**src/rtl/regfile_write_arbiter_pkg.sv**
```systemverilog
// Shared types and constants for the register file write arbiter and its
// pending-write scoreboard.
package PkgRegFileArbiter;

  localparam int DEF_DATA_WIDTH = 32;
  localparam int DEF_CNT_WIDTH  = 2;

  typedef logic [3:0]                RegSel;
  typedef logic [DEF_DATA_WIDTH-1:0] RegData;
  typedef logic [DEF_CNT_WIDTH-1:0]  PendCnt;

  typedef struct packed {
    logic   valid;
    RegSel  sel;
    RegData data;
  } PortIn_WbReq;

  localparam RegSel ZERO_REG = 4'd0;

endpackage

```
**src/rtl/regfile_write_arbiter_rr.sv**
```systemverilog
// Round-robin grant over the writeback sources; the pointer moves just past
// the last winner so every requester is served within NUM_SOURCES grants.
module round_robin_arbiter #(
  parameter int NUM_SOURCES = 3,
  parameter int PW          = $clog2(NUM_SOURCES)
) (
  input  logic                   clk,
  input  logic                   reset_n,
  input  logic [NUM_SOURCES-1:0] req,
  output logic [NUM_SOURCES-1:0] grant,
  output logic [PW-1:0]          grant_idx,
  output logic                   grant_any
);

  logic [PW-1:0] rr_ptr;

  always_comb begin
    int cand;
    grant     = '0;
    grant_idx = '0;
    grant_any = 1'b0;
    cand      = 0;
    for (int off = 0; off < NUM_SOURCES; off++) begin
      cand = (int'(rr_ptr) + off) % NUM_SOURCES;
      if (!grant_any && req[cand]) begin
        grant_any   = 1'b1;
        grant[cand] = 1'b1;
        grant_idx   = PW'(cand);
      end
    end
    // Nothing may be granted while reset is held, or the handshake would complete.
    if (!reset_n) begin
      grant     = '0;
      grant_any = 1'b0;
    end
  end

  always_ff @(posedge clk) begin
    if (!reset_n) begin
      rr_ptr <= '0;
    end else if (grant_any) begin
      rr_ptr <= (grant_idx == PW'(NUM_SOURCES - 1)) ? '0 : grant_idx + PW'(1);
    end
  end

endmodule

```
**src/rtl/regfile_write_arbiter.sv**
```systemverilog
// Register file write port arbiter with a registered write output and a
// per-register pending-write scoreboard that drives decode RAW hazard flags.
module regfile_write_arbiter
  import PkgRegFileArbiter::*;
#(
  parameter int NUM_SOURCES = 3,
  parameter int NUM_REGS    = 16,
  parameter int DATA_WIDTH  = DEF_DATA_WIDTH,
  parameter int CNT_WIDTH   = DEF_CNT_WIDTH
) (
  input  logic                              clk,
  input  logic                              reset_n,
  input  logic [NUM_SOURCES-1:0]            req_valid,
  input  logic [NUM_SOURCES*4-1:0]          req_sel,
  input  logic [NUM_SOURCES*DATA_WIDTH-1:0] req_data,
  output logic [NUM_SOURCES-1:0]            req_ready,
  output logic                              wr_en,
  output logic [3:0]                        wr_sel,
  output logic [DATA_WIDTH-1:0]             wr_data,
  input  logic                              rsv_en,
  input  logic [3:0]                        rsv_sel,
  output logic                              rsv_ready,
  input  logic [3:0]                        query_sel_ra,
  input  logic [3:0]                        query_sel_rb,
  input  logic [3:0]                        query_sel_rc,
  output logic                              hazard_ra,
  output logic                              hazard_rb,
  output logic                              hazard_rc,
  output logic                              err_underflow
);

  localparam int PW = $clog2(NUM_SOURCES);

  PortIn_WbReq            reqs [NUM_SOURCES];
  logic [NUM_SOURCES-1:0] req_vec;
  logic [NUM_SOURCES-1:0] grant;
  logic [PW-1:0]          grant_idx;
  logic                   grant_any;
  PortIn_WbReq            acc;
  logic                   retire;
  logic                   reserve;
  logic [NUM_REGS-1:0]    inc_vec;
  logic [NUM_REGS-1:0]    dec_vec;
  logic [CNT_WIDTH-1:0]   count [NUM_REGS];

  always_comb begin
    for (int s = 0; s < NUM_SOURCES; s++) begin
      reqs[s].valid = req_valid[s];
      reqs[s].sel   = req_sel[s*4 +: 4];
      reqs[s].data  = req_data[s*DATA_WIDTH +: DATA_WIDTH];
      req_vec[s]    = reqs[s].valid;
    end
  end

  round_robin_arbiter #(.NUM_SOURCES(NUM_SOURCES), .PW(PW)) u_rr (
    .clk       (clk),
    .reset_n   (reset_n),
    .req       (req_vec),
    .grant     (grant),
    .grant_idx (grant_idx),
    .grant_any (grant_any)
  );

  assign req_ready = grant;
  assign acc       = reqs[grant_idx];
  assign retire    = grant_any && (acc.sel != ZERO_REG);
  assign rsv_ready = reset_n && (count[rsv_sel] != {CNT_WIDTH{1'b1}});
  assign reserve   = rsv_en && rsv_ready && (rsv_sel != ZERO_REG);

  always_comb begin
    inc_vec = '0;
    dec_vec = '0;
    if (reserve) inc_vec[rsv_sel] = 1'b1;
    if (retire)  dec_vec[acc.sel] = 1'b1;
  end

  // A write to r0 still completes the handshake but never reaches the register file.
  always_ff @(posedge clk) begin
    if (!reset_n) begin
      wr_en   <= 1'b0;
      wr_sel  <= '0;
      wr_data <= '0;
    end else if (grant_any) begin
      wr_en   <= (acc.sel != ZERO_REG);
      wr_sel  <= acc.sel;
      wr_data <= acc.data;
    end else begin
      wr_en   <= 1'b0;
    end
  end

  // Reserve and retire of the same register cancel; a lone retire at zero is an error.
  always_ff @(posedge clk) begin
    if (!reset_n) begin
      for (int r = 0; r < NUM_REGS; r++) count[r] <= '0;
      err_underflow <= 1'b0;
    end else begin
      count[0] <= '0;
      for (int r = 1; r < NUM_REGS; r++) begin
        if (inc_vec[r] && !dec_vec[r]) begin
          count[r] <= count[r] + CNT_WIDTH'(1);
        end else if (dec_vec[r] && !inc_vec[r]) begin
          if (count[r] == '0) err_underflow <= 1'b1;
          else                count[r]      <= count[r] - CNT_WIDTH'(1);
        end
      end
    end
  end

  assign hazard_ra = (query_sel_ra != ZERO_REG) && (count[query_sel_ra] != '0);
  assign hazard_rb = (query_sel_rb != ZERO_REG) && (count[query_sel_rb] != '0);
  assign hazard_rc = (query_sel_rc != ZERO_REG) && (count[query_sel_rc] != '0);

endmodule

```
**config.mk**
```make
export PLATFORM = asap7
export DESIGN_NAME = regfile_write_arbiter
export DESIGN_NICKNAME = d
export VERILOG_FILES = /design/src/rtl/regfile_write_arbiter_pkg.sv /design/src/rtl/regfile_write_arbiter_rr.sv /design/src/rtl/regfile_write_arbiter.sv
export SDC_FILE = /design/constraint.sdc
export NUM_CORES = 1
export LEC_CHECK = 0
export BUFFER_PORTS_ARGS = -buffer_cell BUFx2_ASAP7_75t_R
export CORE_MARGIN = 1
export CORE_UTILIZATION = 50
export CORNER = BC
export DETAILED_ROUTE_END_ITERATION = 16
export GPL_ROUTABILITY_DRIVEN = 0
export GPL_TIMING_DRIVEN = 0
export PLACE_DENSITY = 0.75
export SYNTH_ARGS = -nofsm -noshare
export SYNTH_HDL_FRONTEND = slang
export SYNTH_SLANG_ARGS = --single-unit
export TNS_END_PERCENT = 10
```
**constraint.sdc**
```tcl
# times in ps, capacitances in fF
create_clock -name clk -period 425 [get_ports clk]
set_input_delay 85 -clock clk [delete_from_list [all_inputs] [get_ports clk]]
set_output_delay 85 -clock clk [all_outputs]
set_load 1 [all_outputs]
```
# Yosys cells after proc, flatten, opt, wreduce, memory -nomap -nowiden

Memories as Yosys holds them, arrays and structs flattened.
Cells that the tools add are included.

Bitwise operators: 34
Muxes and demuxes: 242
$add $sub $neg: 33
Magnitude comparators: 11
Equal/unequal tests: 2
Reduce and logical (&&, ||, !) cells: 100
Div/mod/pow operators: 3

Operators with widths:

| operator              | number |
|---|---|
| $mux 1                | 190 |
| $ge 32x1->1 const B   | 3 |
| $lt 32x4->1 const B   | 3 |
| $bmux 37 s2           | 1 |
| $mux 36               | 2 |
| $mux 2                | 35 |
| $mod 32x3->32 const B | 2 |
| $logic_and 1x1->1     | 44 |
| $add 2x1->2 const B   | 16 |
| $logic_not 1->1       | 32 |
| $mod 3x3->32 const B  | 1 |
| $mux 16               | 2 |
| $or 1x1->1            | 31 |
| $logic_not 2->1       | 15 |
| $sub 2x1->2 const B   | 15 |
| $reduce_bool 4->1     | 5 |
| $mux 3                | 4 |
| $lt 4x5->1 const B    | 2 |
| $demux 1 s4           | 2 |
| $ge 4x1->1 const B    | 2 |
| $bmux 1 s2            | 3 |
| $demux 1 s2           | 3 |
| $or 3x3->3            | 2 |
| $reduce_bool 2->1     | 3 |
| 7 further kinds       | 7 |

Memories kept: 1
Logic and storage cells: 431
Bits in registers: 40
Bits in writable memories: 32
Input port bits: 130
Output and inout port bits: 45

Memory list:

| memory | words | bits a word | read ports | clocked after Yosys merged registers in | wr ports | RTL line                    | source |
|---|---|---|---|---|---|---|---|
| count  | 16    | 2           | 19         | 0                                       | 16       | regfile_write_arbiter.sv:44 | `logic [CNT_WIDTH-1:0] count [NUM_REGS];` |

# Depth between registers and ports, before layout

Depth in word-level cells: 73
Mapped depth: 12
Depth with buffers taken out: 9

# Hierarchy

Synthesis repeated with hierarchy kept, for this count alone.

Cells, all modules: 721
Area total of the unflattened synthesis: 81.050 sq um

Modules (own cells, without submodules):

| module                | instances | area each (sq um) | sequential area each (sq um) | cells each |
|---|---|---|---|---|
| regfile_write_arbiter | 1         | 77.799            | 19.829                       | 692 |
| round_robin_arbiter   | 1         | 3.251             | 0.583                        | 29 |

# Worst setup path after synthesis

OpenSTA, ideal clock, no wires.

Path kind: input to register
Start: in req_valid[0]
End: mem count[11][1] (netlist name)
Slack: 92.0 ps
Data required time: 409.6 ps
Path buffers: 2
Data arrival time: 317.6 ps
Library setup time: 15.4 ps
Stages: 11
Path through: BUFx3 -> INVx2 -> AO22x2 -> OA21x2 -> BUFx3 -> OA31x2 -> AND5x1 -> OA211x2 -> OR3x1 -> AND5x1 -> AO221x1

RTL lines:

| what            | RTL line                    | source |
|---|---|---|
| start, declared | regfile_write_arbiter.sv:13 | `input logic [NUM_SOURCES-1:0] req_valid,` |
| end, declared   | regfile_write_arbiter.sv:44 |  |

# Worst setup path after layout

Start: reg u_rr.rr_ptr[1]
End: out req_ready[1]

Longest elaborated chain between the ends: 12
Elaborated cells on any way between the ends: 41
Those cells by class: add/sub: 2; div: 3; order compare: 6; mux: 21; bitwise: 2; reduce/logical: 7

RTL lines:

| what                                                   | RTL line                       | source |
|---|---|---|
| start, declared                                        | regfile_write_arbiter_rr.sv:15 | `logic [PW-1:0] rr_ptr;` |
| start signal, assigned                                 | regfile_write_arbiter_rr.sv:42 | `rr_ptr <= (grant_idx == PW'(NUM_SOURCES - 1)) ? '0 : grant_idx + PW'(1);` |
| branches (longest 10 deep; another with $mod 32x3->32) | -                              |  |
| $mux 3 *                                               | regfile_write_arbiter_rr.sv:25 | `if (!grant_any && req[cand]) begin` |
| $mux 3 *                                               | regfile_write_arbiter_rr.sv:32 | `if (!reset_n) begin` |
| end, declared                                          | regfile_write_arbiter.sv:16    | `output logic [NUM_SOURCES-1:0] req_ready,` |

Every way passes the cells marked *. The select of a mux whose other input is x is not followed.

==> flow_summary.json <==
{
  "vias_per_cell": 7.328,
  "cts_root_buffer": "BUFx4",
  "place_ws_ps": 66.63,
  "hp-class": "flip-flop to flip-flop",
  "grt_use_total": 0.1171,
  "cp-start-kind": "flip-flop",
  "yosysTopAreaCellShare": 0.2366,
  "ant_nets": 0,
  "cts_tree": "done",
  "ys_warn_count": 1,
  "final_area_sq_um": 103.7,
  "slowest_stage": "DFFHQNx1",
  "async_reset_ff_frac": 0,
  "fin_ws_ps": 64.38,
  "drc": 0,
  "io_pins": 175,
  "netlist_top_cells_area": "DFFHQNx1 (24%), AND2x2 (9.2%), OA211x2 (6.4%)",
  "holdBufCountCts": 0,
  "worst_slew_pin_slew_ps": 77.94,
  "routedWlPerCell_um": 2.116,
  "grt_pass1_wl_um": 3409,
  "finClkSkew_ps": 3.121,
  "core_area_sq_um": 169.4,
  "grt_pass1_vias": 6960,
  "clockBufferDepth": 2,
  "worst_ir_drop_vdd_v": 0.002345,
  "ys_types": 40,
  "numCtsBuffers": 9,
  "required_ps": 340,
  "synth.largest_area_cell": "DFFHQNx1",
  "worst-setup-path-type": "flip-flop to output port",
  "status": "complete, no violations",
  "htreeDepth": 3,
  "routed_wl_um": 2224,
  "fin_setup_tns_ps": 0,
  "p_leak_nw": 68.92,
  "path_cells": "INVx2 -> AO21x1 -> BUFx3 -> BUFx3 -> AOI21x1 -> BUFx2 -> AND2x2 -> BUFx2",
  "setup.worst_path.end_class": "output port",
  "cts.repair.resized": 0,
  "first_pass_iters": 4,
  "initial_utilization": 0.5093,
  "port_buffers": 167,
  "area_delta_synth_final_pct": 20.18,
  "clkTransAtPathRegs_ps": 20,
  "clock-sinks": 70,
  "die_h_um": 15.13,
  "post_dp_cell_area_sq_um": 101.2,
  "cp_max_fo": 10,
  "synth.cell_area_sq_um": 86.26,
  "syn_inst": 772,
  "nNetsFinal": 1080,
  "worstPathArrival_ps": 276,
  "slowest_delay_ps": 50,
  "setup_violations": 0,
  "slew_violations": 0,
  "drive_gt1_frac": 0.4848,
  "max_slew_margin": 0.7564,
  "clk_latency_ps": 49,
  "power_density_nw_per_um2": 7897,
  "drv_cap": 0,
  "synth_seq_cells": 70,
  "whs_ps": 43.24,
  "num_rows": 48,
  "die_w_um": 15.13,
  "fin_crit_sh": 0.8485,
  "rsz0062_at_grt": "no",
  "initialDrtViolationCount": 192,
  "antenna_cells": 0,
  "nFillCells": 961,
  "grt_max_degree": 14,
  "hold_violations": 0,
  "ys.flop_type": "DFFHQNx1",
  "post-cts-setup-buffers": 0,
  "vias": 7702,
  "syn_nets": 902,
  "dieArea_sq_um": 229.0,
  "fmax_mhz": 2773,
  "seq_area_frac_synth": 0.2366,
  "avgSynthCellArea_sq_um": 0.1117,
  "gr-total-overflow": 0,
  "fin_crit_ps": 360.6,
  "dpl.hpwl_um": 1782
}
[placed cells by master, fill, tap and decap left out, drive strengths merged, types with 8 or more instances in the layout]
cell type	count
INV	114
NAND2	55
AND5	9
AO211	8
OR3	58
AO22	11
AO32	44
BUF	227
AND4	11
OA211	47
AND2	93
OA21	16
DFFHQN	70
AND3	18
OR2	44
OAI21	19
AOI21	9
AO21	46
[worst paths after layout]
path                       start             to  slack [ps]  cells after the start
setup reg to reg  u_rr.rr_ptr[1]  err_underflow         113                     10
setup / recovery  u_rr.rr_ptr[1]   req_ready[1]          64                      8
hold reg to reg      wr_data[27]    wr_data[27]          43                      2
hold / removal       wr_data[27]    wr_data[27]          43                      2
[layer usage]
layer  track usage  wire (um)  part of all wire
M4         0.05198        286              0.13
M6               0          0                 0
M5         0.04833        140             0.063
M7               0          0                 0
M3          0.2206       1004              0.45
M2          0.2528        792              0.36
[state kept, by name, indices dropped and copies added, names as in the netlist]
name,cells
wr_en,1
wr_data,32
wr_sel,4
u_rr.rr_ptr,2
count,30
err_underflow,1
[cells in the mapped netlist, types with 7 or more instances]
library cell	instances
OR2x2	44
BUFx3	9
OR3x1	58
INVx1	107
AOI21x1	9
OAI21x1	19
AND2x2	91
AO32x1	44
AND4x1	11
NAND2x1	55
AND3x1	18
AO22x1	10
OA21x2	16
DFFHQNx1	70
OR4x1	7
NOR2x1	7
BUFx2	35
OA211x2	47
AND5x1	8
AO211x2	8
AO21x1	45
[layout make-up]
cell class	instances	area [sq um]	area share
clock buffer	13	2.100	0.02025
clock inverter	3	0.3353	0.003235
inverter	111	4.913	0.04740
tap	96	2.799	0.02700
timing repair buffer	167	12.17	0.1174
buffer	47	3.893	0.03755
multi-input combinational	544	57.04	0.5502
sequential	70	20.41	0.1969
[stage by stage]
stage               instances  power [mW]    util
global route             1051      0.8405  0.6121
detailed placement       1035      0.5820  0.5977
CTS                      1051      0.8193  0.6121
floorplan                 772      0.5107       -
finish                   1051      0.8186  0.6121
global placement         1035      0.5814  0.5977
[power breakdown]
group | switching, mW | internal, mW | total, mW
Clock | 0.106 | 0.138 | 0.244
Sequential | 0.0153 | 0.277 | 0.292
Combinational | 0.134 | 0.148 | 0.282
[critical path, delay by kind of cell, from the launching register on]
kind,cells,cell delay (ps)
AND/OR/NAND/NOR,1,21
AO/OA/AOI/OAI,2,44
flip-flops,1,50
buffers and inverters,5,107
[cell families after synthesis]
logic type,after synthesis,share of synthesized area
DFF,70,0.2366
AOI/OAI and AO/OA,228,0.3210
xor gates and xnor gates,5,0.009297
buffers and inverters,158,0.1021
and+or+nand+nor,311,0.3310
(Power assumes the default switching activity.)
